### config.mk
export PLATFORM = asap7
export DESIGN_NAME = lsnn_neuron_array
export DESIGN_NICKNAME = d
export VERILOG_FILES = /design/src/rtl/lsnn_pkg.sv /design/src/rtl/lsnn_lif_update.sv /design/src/rtl/lsnn_neuron_array.sv
export SDC_FILE = /design/constraint.sdc
export NUM_CORES = 1
export LEC_CHECK = 0
export ABC_CLOCK_PERIOD_IN_PS = 1970
export BUFFER_PORTS_ARGS = -buffer_cell BUFx4_ASAP7_75t_R
export CAP_MARGIN = 10
export CELL_PAD_IN_SITES_DETAIL_PLACEMENT = 1
export CELL_PAD_IN_SITES_GLOBAL_PLACEMENT = 1
export CORE_MARGIN = 0.75
export CORE_UTILIZATION = 54
export CORNER = WC
export CTS_CLUSTER_DIAMETER = 50
export DETAILED_ROUTE_END_ITERATION = 7
export GPL_ROUTABILITY_DRIVEN = 0
export PLACE_DENSITY_LB_ADDON = 0.1
export SYNTH_ARGS = -nofsm -noshare
export SYNTH_HDL_FRONTEND = slang
export SYNTH_SLANG_ARGS = --single-unit
export TNS_END_PERCENT = 1
### constraint.sdc
# times in ps, capacitances in fF
create_clock -name clk -period 1970 [get_ports clk]
set_input_delay 394 -clock clk [delete_from_list [all_inputs] [get_ports clk]]
set_output_delay 394 -clock clk [all_outputs]
set_load 2 [all_outputs]
### src/rtl/lsnn_pkg.sv
// Shared definitions for the LSNN neuron array.
// Contents:
//   state_t : step sequencer states (IDLE, RUN, DONE)
//   sat_add : unsigned add clamped to 2^w-1, evaluated on 32-bit operands
package lsnn_pkg;

    typedef enum logic [1:0] {
        IDLE = 2'd0,
        RUN  = 2'd1,
        DONE = 2'd2
    } state_t;

    // Callers zero-extend W-bit operands to 32 bits and cast the result back to W bits.
    function automatic logic [31:0] sat_add(input logic [31:0] a, input logic [31:0] b, input int w);
        logic [32:0] sum;
        logic [32:0] max_val;
        sum     = {1'b0, a} + {1'b0, b};
        max_val = (33'd1 << w) - 33'd1;
        return 32'((sum > max_val) ? max_val : sum);
    endfunction

endpackage

### src/rtl/lsnn_lif_update.sv
// Combinational single-neuron adaptive LIF update, shared across the array.
// Ports:
//   v_cur, a_cur, ref_cur : pre-step membrane, adaptation and refractory count
//   i_cur                 : input current for this step
//   v_next, a_next, ref_next : post-step state
//   spike                 : neuron fired this step
module lsnn_lif_update
    import lsnn_pkg::*;
#(
    parameter int W          = 8,
    parameter int LEAK_SHIFT = 1,
    parameter int B0         = 8,
    parameter int UP_SHIFT   = 2,
    parameter int DN_SHIFT   = 2,
    parameter int REFRAC     = 2,
    parameter int REF_W      = 2
) (
    input  logic [W-1:0]     v_cur,
    input  logic [W-1:0]     a_cur,
    input  logic [W-1:0]     i_cur,
    input  logic [REF_W-1:0] ref_cur,
    output logic [W-1:0]     v_next,
    output logic [W-1:0]     a_next,
    output logic [REF_W-1:0] ref_next,
    output logic             spike
);

    logic [W-1:0] thr;
    logic [W-1:0] v_leak;
    logic [W-1:0] v_int;
    logic [W-1:0] a_up;
    logic [W-1:0] a_dn;

    assign thr    = W'(sat_add(32'(B0), 32'(a_cur), W));
    // V - (V >> s) never underflows, so only the current add needs clamping.
    assign v_leak = v_cur - (v_cur >> LEAK_SHIFT);
    assign v_int  = W'(sat_add(32'(v_leak), 32'(i_cur), W));
    assign a_up   = W'(sat_add(32'(a_cur), 32'(a_cur >> UP_SHIFT), W));
    assign a_dn   = a_cur - (a_cur >> DN_SHIFT);

    always_comb begin
        v_next   = v_int;
        a_next   = a_dn;
        ref_next = ref_cur;
        spike    = 1'b0;
        if (ref_cur != '0) begin
            // Refractory: input ignored, membrane held at zero, adaptation keeps decaying.
            v_next   = '0;
            ref_next = ref_cur - REF_W'(1);
        end else if (v_int >= thr) begin
            spike    = 1'b1;
            v_next   = '0;
            a_next   = a_up;
            ref_next = REF_W'(REFRAC);
        end
    end

endmodule

### src/rtl/lsnn_neuron_array.sv
// Time-multiplexed array of N adaptive LIF neurons sharing one update datapath.
// Ports:
//   clk, rst_n             : clock, asynchronous active-low reset
//   step_valid/step_ready  : step request handshake (ready only in IDLE)
//   i_current              : per-neuron current, neuron k at [k*W +: W], captured at accept
//   spike_out, spike_valid : spike vector of the last step and its one-cycle update pulse
//   busy                   : step in progress
//   thr_sel, thr_out       : combinational threshold read of one neuron (0 if out of range)
module lsnn_neuron_array
    import lsnn_pkg::*;
#(
    parameter int N_NEURONS  = 4,
    parameter int W          = 8,
    parameter int LEAK_SHIFT = 1,
    parameter int B0         = 8,
    parameter int ALPHA      = 8,
    parameter int UP_SHIFT   = 2,
    parameter int DN_SHIFT   = 2,
    parameter int REFRAC     = 2
) (
    input  logic                         clk,
    input  logic                         rst_n,
    input  logic                         step_valid,
    output logic                         step_ready,
    input  logic [N_NEURONS*W-1:0]       i_current,
    output logic [N_NEURONS-1:0]         spike_out,
    output logic                         spike_valid,
    output logic                         busy,
    input  logic [$clog2(N_NEURONS)-1:0] thr_sel,
    output logic [W-1:0]                 thr_out
);

    localparam int IDX_W = $clog2(N_NEURONS);
    localparam int REF_W = (REFRAC > 0) ? $clog2(REFRAC + 1) : 1;
    localparam logic [IDX_W-1:0] LAST_IDX = IDX_W'(N_NEURONS - 1);

    state_t                 state;
    state_t                 state_next;
    logic [IDX_W-1:0]       idx;
    logic [N_NEURONS*W-1:0] i_reg;
    logic [W-1:0]           v_mem   [N_NEURONS];
    logic [W-1:0]           a_mem   [N_NEURONS];
    logic [REF_W-1:0]       ref_mem [N_NEURONS];
    logic [N_NEURONS-1:0]   spike_acc;
    logic [N_NEURONS-1:0]   spike_vec;
    logic [W-1:0]           v_sel;
    logic [W-1:0]           a_sel;
    logic [W-1:0]           i_sel;
    logic [REF_W-1:0]       ref_sel;
    logic [W-1:0]           v_upd;
    logic [W-1:0]           a_upd;
    logic [REF_W-1:0]       ref_upd;
    logic                   spike_upd;
    logic [W-1:0]           thr_a;
    logic                   thr_hit;
    logic                   accept;

    assign step_ready = (state == IDLE);
    assign busy       = (state != IDLE);
    assign accept     = step_valid && step_ready;

    always_ff @(posedge clk or negedge rst_n) begin
        if (!rst_n) begin
            state <= IDLE;
        end else begin
            state <= state_next;
        end
    end

    always_comb begin
        state_next = state;
        unique case (state)
            IDLE:    if (accept) state_next = RUN;
            RUN:     if (idx == LAST_IDX) state_next = DONE;
            DONE:    state_next = IDLE;
            default: state_next = IDLE;
        endcase
    end

    // Selects the state of neuron idx and merges its spike into the partial vector.
    always_comb begin
        v_sel     = '0;
        a_sel     = '0;
        i_sel     = '0;
        ref_sel   = '0;
        spike_vec = spike_acc;
        for (int k = 0; k < N_NEURONS; k++) begin
            if (idx == IDX_W'(k)) begin
                v_sel        = v_mem[k];
                a_sel        = a_mem[k];
                i_sel        = i_reg[k*W +: W];
                ref_sel      = ref_mem[k];
                spike_vec[k] = spike_upd;
            end
        end
    end

    lsnn_lif_update #(
        .W          (W),
        .LEAK_SHIFT (LEAK_SHIFT),
        .B0         (B0),
        .UP_SHIFT   (UP_SHIFT),
        .DN_SHIFT   (DN_SHIFT),
        .REFRAC     (REFRAC),
        .REF_W      (REF_W)
    ) u_update (
        .v_cur    (v_sel),
        .a_cur    (a_sel),
        .i_cur    (i_sel),
        .ref_cur  (ref_sel),
        .v_next   (v_upd),
        .a_next   (a_upd),
        .ref_next (ref_upd),
        .spike    (spike_upd)
    );

    // spike_out and spike_valid are loaded as the last neuron retires, so both
    // are visible during the DONE cycle.
    always_ff @(posedge clk or negedge rst_n) begin
        if (!rst_n) begin
            idx         <= '0;
            i_reg       <= '0;
            spike_acc   <= '0;
            spike_out   <= '0;
            spike_valid <= 1'b0;
            for (int k = 0; k < N_NEURONS; k++) begin
                v_mem[k]   <= '0;
                a_mem[k]   <= W'(ALPHA);
                ref_mem[k] <= '0;
            end
        end else begin
            spike_valid <= 1'b0;
            if (accept) begin
                idx       <= '0;
                i_reg     <= i_current;
                spike_acc <= '0;
            end else if (state == RUN) begin
                v_mem[idx]   <= v_upd;
                a_mem[idx]   <= a_upd;
                ref_mem[idx] <= ref_upd;
                spike_acc    <= spike_vec;
                if (idx == LAST_IDX) begin
                    spike_out   <= spike_vec;
                    spike_valid <= 1'b1;
                end else begin
                    idx <= idx + IDX_W'(1);
                end
            end
        end
    end

    // Threshold observation port; an unmatched select yields zero.
    always_comb begin
        thr_a   = '0;
        thr_hit = 1'b0;
        for (int k = 0; k < N_NEURONS; k++) begin
            if (thr_sel == IDX_W'(k)) begin
                thr_a   = a_mem[k];
                thr_hit = 1'b1;
            end
        end
    end

    assign thr_out = thr_hit ? W'(sat_add(32'(B0), 32'(thr_a), W)) : '0;

endmodule
==> results by stage, run 1 <==
Die:
- Row generation in the floorplan step produced 55 rows.
- The initial utilization of the core area, before any placement, comes to 0.552.
- The width of the die is 16.6 um.
- Pin placement for this block handled 52 I/O pins.
- In this run the vertical extent of the chip is 16.6 um.
- The floorplan step defined a die boundary enclosing 277 sq um.
- The area inside the core boundary is 225 sq um.

Synthesis:
- The dominant combinational cell family by area after synthesis is compound AO/OA/AOI/OAI gates.
- After synthesis, the share of flip-flops with an asynchronous set or reset is 1.00.
- The sequential area share after synthesis is 0.355.
- The compound-gate portion of the synthesized area was 0.269.
- In the synthesized netlist, the number of instances is 942.
- Of the total synthesized cell area, the portion taken by AND, OR, NAND and NOR gates is 0.216.
- For this run, the leading register cell type out of synthesis is DFFASRHQNx1.
- Synthesis instantiated 45 different standard cells from the library.
- The biggest area contributor in the post-synthesis netlist is DFFASRHQNx1.
- Of the post-synthesis cell area, the dominant cell type holds 0.355.
- Of the total synthesized cell area, the portion taken by full adders, half adders and majority gates is 0.0224.
- Of the total synthesized cell area, the portion taken by XOR and XNOR cells is 0.0260.
- After synthesis the netlist holds a flip-flop and latch count of 116.
- Ranked by total cell area, the synthesized netlist is headed by DFFASRHQNx1 (35%), NAND2x1 (6.6%), OA211x2 (6.2%).
- After synthesis, the mean cell area works out to 0.132 sq um.
- The combined area of all synthesized cells is 124 sq um.
- For this run, the number of Yosys warnings is 1.

Min path:
- The tightest min-delay check is of the reg2reg type.
- The worst hold path begins at ref_mem[1]$_DFFE_PN0P_.

Clocking:
- The root buffer cell chosen for the clock tree is BUFx4.
- Once the clock tree was built, the resizer swapped 0 gates to a different size.
- The number of sinks on the clock net is 116.
- The deepest clock path buffer count is 2.
- The clock latency reported for the late side of the worst-skew pair is 127 ps.
- The number of buffers inserted by hold repair at cts is 0.
- The CTS tree is done.
- The number of setup buffers added after CTS is 0.
- TritonCTS created 17 clock buffers.
- The H-tree generated during clock tree synthesis spans 4 levels.
- The clock-pin slew reported for the worst setup and hold paths after clock tree synthesis is 23 ps.

Drt:
- The number of vias in the routed layout is 8909.
- In this run, the number of DRC markers left after iteration 0 of detailed routing was 191.
- The per-cell routed wire length is 2.43 um.
- Dividing the detail-routed via count by the number of cells gives 7.77.
- For this block, wires on M2 add up to 1060 um.
- The wire length after detailed routing is 2780 um.
- The first TritonRoute pass finished after 4 iterations.
- The final antenna-violating net count is 0.
- The M4 routed wirelength is 281 um.
- The routed design uses 1400 um of M3 wire.
- The post-detailed-route DRC marker count is 0.

STA:
- For the pin with the worst max-slew slack, the measured transition is 272 ps.
- Setup violations remaining at the end of the flow were counted as 0.
- Headroom to the max-slew limit came out at 0.149.
- Based on the critical path, the design can be clocked at up to 681 MHz.
- The number of hold violations in the final report was 0.
- Setup repair after global routing left no endpoint under its margin.
- The post-route minimum period is 1468 ps.
- Between clock sinks in the finished design, the worst skew comes to 10.3 ps.
- The max-slew violation count was 0.
- The part of the cycle the worst path needs is 0.745.
- Setup total negative slack on the finished layout was measured at 0 ps.

Run:
- The number of max-capacitance violations reported is 0.

Worst setup path:
- The worst register-to-register path begins at idx[0]$_DFFE_PN0P_.
- By startpoint and endpoint, the worst setup path is classified as reg2reg.
- The type of element capturing the critical path is a flop.
- The slowest stage of the critical path is the DFFASRHQNx1 cell.
- The critical path goes through INVx2 -> OA211x2 -> OA222x2 -> OR2x2 -> FAx1 -> INVx1 -> FAx1 -> INVx1 -> FAx1 -> INVx1 -> AND4x1 -> OR4x1 -> OR3x1 -> AO21x1 -> AOI21x1 -> OR2x2 -> OA222x2 -> AO21x1 -> NAND2x2 -> AO32x1.
- For the worst setup path, the data arrival time is 1579 ps.
- Data on the critical path is required at its endpoint by 2081 ps.
- The most critical setup path has its startpoint at idx[0]$_DFFE_PN0P_.
- The maximum fanout along the worst path is 46.
- For this run, the slowest stage of the critical path takes 143 ps.
- STA classifies the critical path startpoint as a flop.

Global routing:
- The first-pass GRT wire length is 4370 um.
- The pin count of the biggest net entering global routing is 75.
- The via count of the first global-routing pass is 8346.
- The total overflow left after global routing is 0.
- The overall routing resource usage is 0.123.

Outcome:
- The run finished with clean final reports.

Place:
- Detailed placement finished with a half-perimeter wire length of 1860 um.
- Buffers placed on the I/O ports in this run total 51.

Finish:
- Relative to the synthesized area, the layout overhead comes to 8.53%.
- The number of antenna diodes in the final layout is 0.
- The net count of the finished layout is 1071.
- The fraction of layout instances using a drive strength above 1 is 0.294.
- In the layout the commonest cells are DFFASRHQNx1 (116), TIEHIx1 (116), INVx1 (98), NAND2x1 (94), AO21x1 (72).
[kinds of logic after synthesis]
family | count (synthesis)
buffers and inverters | 214
xor gates and xnor gates | 20
AOI/OAI and AO/OA | 281
other | 1
DFF | 116
adders and majority gates | 15
and+or+nand+nor | 295
[metal layers]
| metal | part of all wire | global-route usage |
|---|---|---|
| M4 | 0.10 | 0.0222 |
| M6 | 0 | 0 |
| M5 | 0.014 | 0.0249 |
| M2 | 0.38 | 0.301 |
| M7 | 0 | 0 |
| M3 | 0.50 | 0.253 |
[cell type report]
cell class	count	area, sq um
Fill cell	1661	90.0
Multi-Input combinational cell	611	66.0
Sequential cell	116	44.0
Timing Repair Buffer	59	5.86
Tie cell	116	5.07
Inverter	102	4.53
Clock buffer	18	3.57
Tap cell	110	3.21
Clock inverter	14	2.27
[synth_stat cells, types with 4 or more instances]
cell and n:
XNOR2x2 11, AOI22x1 13, AO32x1 33, OR3x1 25, BUFx6f 8, OA22x2 12
BUFx2 75, NAND2x1 94, INVx1 98, BUFx3 27, DFFASRHQNx1 116, OR4x1 5
AND3x1 13, OA21x2 22, AND2x2 51, AOI211x1 18, OAI22x1 4, XOR2x2 8
NOR2x1 54, AO22x1 14, MAJx2 4, OA211x2 66, AO21x1 72, NOR3x1 4
AND4x1 18, FAx1 11, OR2x2 24, AOI21x1 9, OAI21x1 8, AO211x2 4
[metrics by stage]
step | hold WS, ps | setup WS, ps | cells | area, sq um | utilization
final | 84.8 | 502 | 1146 | 135 | 0.599
after detailed placement | 85.3 | 525 | 1114 | 129 | 0.573
after CTS | 84.8 | 518 | 1146 | 135 | 0.599
after global routing | 87.7 | 449 | 1146 | 135 | 0.599
after global placement | 83.4 | 556 | 1114 | 129 | 0.573
after floorplan | 80.3 | 612 | 1057 | 129 | -
[worst paths after layout]
check | endpoint | slack [ps] | depth (start not counted)
setup / recovery | v_mem[11]$_DFFE_PN0P_ | 502 | 20
hold / removal | ref_mem[1]$_DFFE_PN0P_ | 85 | 1
setup reg to reg | v_mem[11]$_DFFE_PN0P_ | 502 | 20
hold reg to reg | ref_mem[1]$_DFFE_PN0P_ | 85 | 1
max in group asynchronous | a_mem[27]$_DFFE_PN1P_ | 1417 | 2
min in group asynchronous | ref_mem[0]$_DFFE_PN0P_ | 302 | 1
[worst max-delay path: cells and delay by family, from the launching register on]
kind / cells / cell delay [ps]
buf+inv: 4 / 201
simple gates: 6 / 399
compound gates: 7 / 543
fa+ha+maj: 3 / 136
flops: 1 / 143
Power of run 1 is left out: the tool's default activity adds up to more than one toggle a clock period on the data nets, which glitch-free logic cannot reach.
==> run 2, diff against run 1 <==
--- a/config.mk
+++ b/config.mk
@@ -5,13 +5,14 @@
 export SDC_FILE = /design/constraint.sdc
 export NUM_CORES = 1
 export LEC_CHECK = 0
-export ABC_CLOCK_PERIOD_IN_PS = 1970
+export ABC_AREA = 1
+export ABC_CLOCK_PERIOD_IN_PS = 1440
 export BUFFER_PORTS_ARGS = -buffer_cell BUFx4_ASAP7_75t_R
 export CAP_MARGIN = 10
 export CELL_PAD_IN_SITES_DETAIL_PLACEMENT = 1
 export CELL_PAD_IN_SITES_GLOBAL_PLACEMENT = 1
 export CORE_MARGIN = 0.75
-export CORE_UTILIZATION = 54
+export CORE_UTILIZATION = 50
 export CORNER = WC
 export CTS_CLUSTER_DIAMETER = 50
 export DETAILED_ROUTE_END_ITERATION = 7
==> constraint.sdc (replaced) <==
# times in ps, capacitances in fF
create_clock -name clk -period 1440 [get_ports clk]
set_input_delay 288 -clock clk [delete_from_list [all_inputs] [get_ports clk]]
set_output_delay 288 -clock clk [all_outputs]
set_load 2 [all_outputs]
==> run 2 against run 1 <==
Global-route usage fell by 0.49 points. Final area rose by 0.70%. First-iteration DRC count fell by 19%. Critical path depth rose by 5. Via count fell by 5.9%. Clock skew fell by 0.58 ps. Sequential cell count did not move. Critical path type unchanged. Highest routed layer unchanged.
==> results by stage, run 2 <==
Outcome:
- The run finished with clean final reports.

Drt:
- The number of vias in the routed layout is 8386 (-5.9%).
- The detailed-routed wire length on M3 is 1300 um (-7.3%).
- The DRC marker count from the first detailed-route iteration came to 154 (-19%).
- The per-cell routed wire length is 2.27 um (-6.5%).
- The mean number of vias per cell is 7.16 (-8.0%).
- The post-detailed-route DRC marker count came to 0 (unchanged).
- The post-route M2 wirelength is 1050 um (-0.57%).
- The number of search-and-repair iterations in the first detailed-routing pass is 4 (unchanged).
- The M4 routed wirelength is 258 um (-8.2%).
- The final antenna-violating net count was 0 (unchanged).
- The highest layer touched by signal routing is M5.
- The wire length after detailed routing is 2660 um (-4.4%).

STA:
- The total setup violations reported at the end of the flow was 0 (unchanged).
- The post-route minimum period came to 1298 ps (-170 ps).
- The part of the cycle the worst path needs was 0.902 (+0.156).
- The highest attainable clock frequency is 770 MHz (+13%).
- The max-slew violation count is 0 (unchanged).
- Setup repair after global routing left no endpoint under its margin.
- The worst-case clock skew came to 9.74 ps (-0.580 ps).
- The slew at the pin closest to its max-slew limit is 240 ps (-32.0 ps).
- The worst slew slack as a fraction of its limit is 0.249 (+0.100).
- The number of hold violations in the final report came to 0 (unchanged).
- The setup TNS came to 0 ps (unchanged).

Synthesis:
- The distinct cell type count of the synthesized netlist is 36 (-20%).
- Among all flip-flop cells after synthesis, the most frequent one is DFFASRHQNx1.
- The library cell with the highest instance count after synthesis is NOR2x1.
- The register bit total from synthesis was 116 (unchanged).
- The cell taking the most area after synthesis is DFFASRHQNx1.
- The average footprint of a synthesized cell is 0.132 sq um (+0.60%).
- The Yosys warning count was 1 (unchanged).
- The proportion of register bits with asynchronous set or reset after synthesis is 1.00 (unchanged).
- The sequential area share after synthesis was 0.370 (+0.0147).
- The commonest cells after synthesis are NOR2x1 (133), DFFASRHQNx1 (116), INVx1 (116).
- The combined area of all synthesized cells is 119 sq um (-4.0%).
- Yosys attributes the largest share of cell area to DFFASRHQNx1 (37%), NOR2x1 (9.8%), AOI21x1 (8.9%).
- The post-synthesis instance total came to 899 (-4.6%).
- The share of Yosys cell area claimed by the top area cell type is 0.370 (+0.0147).

Die:
- The area inside the core boundary is 233 sq um (+3.6%).
- The vertical die dimension is 16.9 um (+1.7%).
- The die area is 286 sq um (+3.4%).
- The width of the die is 16.9 um (+1.7%).
- The starting utilization of the core area is 0.511 (-0.0406).
- The number of core rows is 56 (+1.8%).
- The I/O pin count was 52 (unchanged).

Finish:
- The area added between synthesis and finish is 13.8%.
- The final cell utilization of the core is 0.582 (-0.0169).
- The net count of the finished layout came to 1095 (+2.2%).
- The fraction of layout instances using a drive strength above 1 is 0.197 (-0.0972).
- Leaving out fill and tap cells, the most frequent cell in the layout is NOR2x1.
- The count of filler cells inserted in the layout came to 1720 (+3.6%).
- The number of antenna repair diodes is 0 (unchanged).
- The library cells used most frequently in the layout, excluding fill and tap cells, are NOR2x1 (133), INVx1 (116), DFFASRHQNx1 (116), TIEHIx1 (116), AOI21x1 (91).

Clocking:
- CTS placed an instance of BUFx4 at the clock tree root.
- The clock latency reported for the late side of the worst-skew pair is 125 ps (-2 ps).
- The TritonCTS buffer count is 17 (unchanged).
- The H-tree level count is 4 (unchanged).
- The deepest clock path buffer count is 2 (unchanged).
- The total of cells resized after clock tree synthesis is 0 (unchanged).
- The number of buffers inserted by hold repair at cts is 0 (unchanged).
- The number of setup buffers added after CTS is 0 (unchanged).
- The clock-pin slew reported for the worst setup and hold paths after clock tree synthesis was 24 ps (about the same).
- TritonCTS built the clock tree.
- The number of sinks on the clock net came to 116 (unchanged).

Worst setup path:
- The largest incremental delay on the critical path is 124 ps (-20 ps).
- The maximum fanout along the worst path is 24 (-48%).
- The critical path is of the reg2reg type.
- The startpoint kind of the worst setup timing path is a flop.
- Among the stages of the critical path, the cell type that occurs most often is AOI21x1.
- The type of element capturing the critical path is a flop.
- The slowest stage cell on the critical path is BUFx2.
- The critical path data required time was 1548 ps (-533 ps).
- The data arrival time at the worst-slack endpoint is 1407 ps (-173 ps).

Global routing:
- The pin count of the biggest net entering global routing came to 77 (+2.7%).
- The via count of the first global-routing pass is 7999 (-4.2%).
- The total global routing overflow is 0 (unchanged).
- The first-pass GRT wire length came to 4240 um (-3.0%).
- The overall routing resource usage was 0.118 (-0.00485).

Run:
- The number of max-capacitance violations reported is 0 (unchanged).

Min path:
- The tightest min-delay check is of the reg2reg type.

Place:
- The number of input and output port buffers inserted was 51 (unchanged).
- The HPWL after detailed placement came to 1970 um (+6.1%).
[run 2: changes by cell type after synthesis, moves of 15 or more]
cell	change
AOI21x1	+82
NOR2x1	+79
OA211x2	-63
OAI21x1	+44
BUFx2	-33
NAND2x1	-33
BUFx3	-25
AO32x1	-24
OR2x2	-19
AND4x1	-18
INVx1	+18
AOI211x1	-16
OR3x1	-15
[run 2: path summary, 6_finish.rpt]
| check | from | endpoint | slack (ps) | depth (start not counted) |
|---|---|---|---|---|
| worst max-delay path | idx[1]$_DFFE_PN0P_ | ref_mem[1]$_DFFE_PN0P_ | 142 | 25 |
| worst min register to register | spike_acc[2]$_DFFE_PN0P_ | spike_acc[2]$_DFFE_PN0P_ | 94 | 1 |
| min in group asynchronous | rst_n | i_reg[6]$_DFFE_PN0P_ | 199 | 1 |
| max in group asynchronous | rst_n | a_mem[27]$_DFFE_PN1P_ | 963 | 2 |
| worst max register to register | idx[1]$_DFFE_PN0P_ | ref_mem[1]$_DFFE_PN0P_ | 142 | 25 |
| worst min-delay path | spike_acc[2]$_DFFE_PN0P_ | spike_acc[2]$_DFFE_PN0P_ | 94 | 1 |
[run 2: final cells by class]
cell class / instances / area [sq um] / area share
well taps: 112 / 3.27 / 0.0241
multi-input cells: 615 / 65.9 / 0.487
clock buffers: 18 / 3.57 / 0.0264
clock inverters: 14 / 2.26 / 0.0167
flip-flops and latches: 116 / 44.0 / 0.325
inverters: 120 / 5.39 / 0.0398
repair buffers: 61 / 5.98 / 0.0441
tie cells: 116 / 5.07 / 0.0375
[run 2: cell families after synthesis]
kind of cell / after synthesis / share of synthesized area
fa+ha+maj: 12 / 0.0200
compound gates: 289 / 0.272
flops: 116 / 0.370
buf+inv: 167 / 0.0760
simple gates: 294 / 0.236
xor+xnor: 20 / 0.0270
other cells: 1 / 0.000368
[run 2: critical path, delay by kind of cell (launching register included)]
kind                       cells  cell delay [ps]
AOI/OAI and AO/OA              6              250
DFF                            1              102
buffers and inverters          5              249
and+or+nand+nor                9              420
xor gates and xnor gates       1               52
adders and majority gates      4              196
[run 2: metrics by stage]
step / worst slack [ps] / instances / instance area [sq um] / hold WS [ps]
after CTS: 142 / 1172 / 135 / 93.1
after floorplan: 368 / 1014 / 124 / 86.9
after global placement: 168 / 1140 / 130 / 90.9
after detailed placement: 145 / 1140 / 130 / 92.0
after global routing: 68.3 / 1172 / 135 / 95.0
final: 142 / 1172 / 135 / 93.6
[run 2: metal layers]
metal | vias up | GRT usage
M2 | 4774 | 0.299
M5 | 0 | 0.0230
M7 | - | 0
M4 | 45 | 0.0269
M1 | 3089 | -
M6 | 0 | 0
M3 | 478 | 0.231
Power of run 2 is left out for the same reason.
==> run 3, diff against run 2 <==
--- a/config.mk
+++ b/config.mk
@@ -7,7 +7,7 @@
 export LEC_CHECK = 0
 export ABC_AREA = 1
 export ABC_CLOCK_PERIOD_IN_PS = 1440
-export BUFFER_PORTS_ARGS = -buffer_cell BUFx4_ASAP7_75t_R
+export BUFFER_PORTS_ARGS = -buffer_cell BUFx2_ASAP7_75t_R
 export CAP_MARGIN = 10
 export CELL_PAD_IN_SITES_DETAIL_PLACEMENT = 1
 export CELL_PAD_IN_SITES_GLOBAL_PLACEMENT = 1
==> run 3 against run 2 <==
First-iteration DRC count up 25%. Sequential cell count unchanged. Via count up 0.66%. Clock skew down 0.34 ps. Sequential share of layout area up 0.44 points. Critical endpoint unchanged. Count of clock-buffer cells in the layout up 3. Setup slack better by 33 ps. Die area unchanged. Register-to-register slack better by 33 ps. Global-route usage down 0.052 points.
==> results by stage, run 3 (same netlist as run 2, synthesis figures left out) <==
Place:
- The number of input and output port buffers inserted is 51 (unchanged).
- The HPWL after detailed placement came to 1950 um (-1.2%).

Outcome:
- The run finished with clean final reports.

Finish:
- The count of filler cells inserted in the layout was 1716 (-0.23%).
- The fraction of layout instances using a drive strength above 1 is 0.199 (+0.00151).
- The net count of the finished layout is 1097 (+0.18%).
- The number of antenna repair diodes is 0 (unchanged).
- The footprint of the flip-flops and latches is 44.0 sq um (unchanged).
- Leaving out fill and tap cells, the most frequent cell in the layout is NOR2x1.
- Compared with the post-synthesis result, the final layout area differs by 12.3%.
- The multi-input logic area came to 65.9 sq um (unchanged).
- Leaving out fill and tap cells, the most frequent cells in the layout are NOR2x1 (133), INVx1 (116), DFFASRHQNx1 (116), TIEHIx1 (116), AOI21x1 (91).

Drt:
- The per-cell routed wire length is 2.26 um (-0.47%).
- The number of search-and-repair iterations in the first detailed-routing pass is 6 (+2).
- The number of vias in the routed layout is 8441 (+0.66%).
- The post-detailed-route DRC marker count is 0 (unchanged).
- The mean number of vias per cell is 7.19 (+0.48%).
- The post-route M2 wirelength came to 1090 um (+3.1%).
- The detailed-routed wire length on M3 was 1280 um (-1.5%).
- The wire length after detailed routing is 2650 um (-0.30%).
- The M4 routed wirelength is 242 um (-6.2%).
- The DRC marker count from the first detailed-route iteration came to 193 (+25%).
- The final antenna-violating net count is 0 (unchanged).

Worst setup path:
- The start point of the critical path is idx[0]$_DFFE_PN0P_.
- The slowest stage cell on the critical path is DFFASRHQNx1.
- The data arrival time at the worst-slack endpoint came to 1371 ps (-36 ps).
- The maximum fanout along the worst path came to 26 (+8.3%).
- The critical register-to-register path startpoint is idx[0]$_DFFE_PN0P_.
- The startpoint kind of the worst setup timing path is a flop.
- The critical path data required time is 1545 ps (-3 ps).
- The kind of cell adding the most delay to the critical path is simple AND/OR/NAND/NOR gates.
- The most numerous cell type found on the critical path is AOI21x1.
- The count of buffering cells on the critical path with inverters included was 5 (unchanged).
- The type of element capturing the critical path is a flop.
- The largest incremental delay on the critical path is 176 ps (+52 ps).
- The type of the setup path with the least slack is reg2reg.
- The signal on the critical path passes through INVx4 -> NAND3x1 -> NAND2x1 -> NOR2x1 -> NOR2x1 -> XOR2x2 -> FAx1 -> INVx1 -> FAx1 -> INVx1 -> FAx1 -> INVx1 -> FAx1 -> INVx1 -> AOI21x1 -> NOR2x1 -> AOI21x1 -> NAND2x1 -> NAND3x1 -> NOR3x1 -> AOI21x1 -> NOR2x2 -> AOI21x1 -> AOI21x1.

Die:
- The number of core rows is 56 (unchanged).
- The area inside the core boundary came to 233 sq um (unchanged).
- The vertical die dimension is 16.9 um (unchanged).
- The die area was 286 sq um (unchanged).
- The I/O pin count is 52 (unchanged).
- The width of the die came to 16.9 um (unchanged).
- The starting utilization of the core area was 0.511 (unchanged).

Global routing:
- The overall routing resource usage came to 0.118 (-0.000524).
- The pin count of the biggest net entering global routing is 72 (-6.5%).
- The first-pass GRT wire length is 4220 um (-0.40%).
- The total global routing overflow is 0 (unchanged).
- The via count of the first global-routing pass is 7966 (-0.41%).

STA:
- Setup repair after global routing left no endpoint under its margin.
- The slew at the pin closest to its max-slew limit is 254 ps (+13.3 ps).
- The worst-case clock skew is 9.39 ps (-0.343 ps).
- The worst slew slack as a fraction of its limit is 0.208 (-0.0417).
- The highest attainable clock frequency was 790 MHz (+2.6%).
- The part of the cycle the worst path needs came to 0.879 (-0.0228).
- The number of hold violations in the final report is 0 (unchanged).
- The setup TNS was 0 ps (unchanged).
- The post-route minimum period came to 1265 ps (-32.9 ps).
- The max-slew violation count came to 0 (unchanged).
- The total setup violations reported at the end of the flow is 0 (unchanged).

Min path:
- The startpoint identified for the worst hold timing path is spike_acc[2]$_DFFE_PN0P_.
- The worst hold path class is reg2reg.

Run:
- The number of max-capacitance violations reported was 0 (unchanged).

Clocking:
- TritonCTS built the clock tree.
- The number of sinks on the clock net is 116 (unchanged).
- The number of buffers inserted by hold repair at cts is 0 (unchanged).
- The number of setup buffers added after CTS is 0 (unchanged).
- The H-tree level count was 4 (unchanged).
- The deepest clock path buffer count is 2 (unchanged).
- The TritonCTS buffer count is 17 (unchanged).
- The clock-pin slew reported for the worst setup and hold paths after clock tree synthesis was 22 ps (about the same).
- The total of cells resized after clock tree synthesis came to 0 (unchanged).
- The clock latency reported for the late side of the worst-skew pair is 124 ps (about the same).
- The CTS root buffer is BUFx4.
## run 3: cell count changes in the layout (fill, tap and decap cells not counted)
| cell | previous run | this run |
|---|---|---|
| BUFx5 | 1 | 3 |
| INVx6 | 4 | 2 |
| BUFx10 | 17 | 20 |
| CKINVDCx5p33 | 4 | 0 |
| BUFx4 | 51 | 1 |
| INVx5 | 0 | 5 |
| INVx4 | 8 | 7 |
| BUFx3 | 2 | 1 |
| INVx3 | 1 | 0 |
| BUFx2 | 8 | 59 |
## run 3: layout make-up
cell class                      instances  share of cell area
Tap cell                              112              0.0244
Multi-Input combinational cell        615               0.493
Clock buffer                           21              0.0313
Inverter                              120              0.0404
Timing Repair Buffer                   63              0.0355
Sequential cell                       116               0.329
Tie cell                              116              0.0380
Clock inverter                         11             0.00818
## run 3: final timing paths
| check | depth (start not counted) | to | slack [ps] |
|---|---|---|---|
| hold reg to reg | 1 | spike_acc[2]$_DFFE_PN0P_ | 95 |
| setup reg to reg | 24 | ref_mem[1]$_DFFE_PN0P_ | 175 |
| hold / removal | 1 | spike_acc[2]$_DFFE_PN0P_ | 95 |
| min in group asynchronous | 1 | i_reg[6]$_DFFE_PN0P_ | 196 |
| setup / recovery | 24 | ref_mem[1]$_DFFE_PN0P_ | 175 |
| max in group asynchronous | 2 | a_mem[3]$_DFFE_PN1P_ | 1002 |
## run 3: stage by stage
step / instance area, sq um / worst slack (ps) / instances / utilization / hold slack [ps]
final: 134 / 175 / 1174 / 0.574 / 95.0
after global routing: 134 / 101 / 1174 / 0.574 / 98.0
after CTS: 134 / 173 / 1174 / 0.574 / 94.7
after detailed placement: 128 / 184 / 1142 / 0.552 / 94.1
after global placement: 128 / 200 / 1142 / 0.552 / 91.6
after floorplan: 124 / 368 / 1014 / - / 86.9
## run 3: layer usage
layer	up-vias	global-route usage	part of all wire
M7	-	0	0
M1	3093	-	-
M4	54	0.0257	0.091
M6	0	0	0
M3	455	0.231	0.48
M5	0	0.0198	0.016
M2	4839	0.300	0.41
## run 3: worst register-to-register path, delay by kind of cell, from the launching register on
| family | cells | stage delay [ps] |
|---|---|---|
| buffers and inverters | 5 | 226 |
| adder cells (fa/ha/maj) | 4 | 197 |
| XOR/XNOR | 1 | 52 |
| flip-flops | 1 | 176 |
| AO/OA/AOI/OAI | 5 | 230 |
| AND/OR/NAND/NOR | 9 | 366 |
Power of run 3 is left out for the same reason.
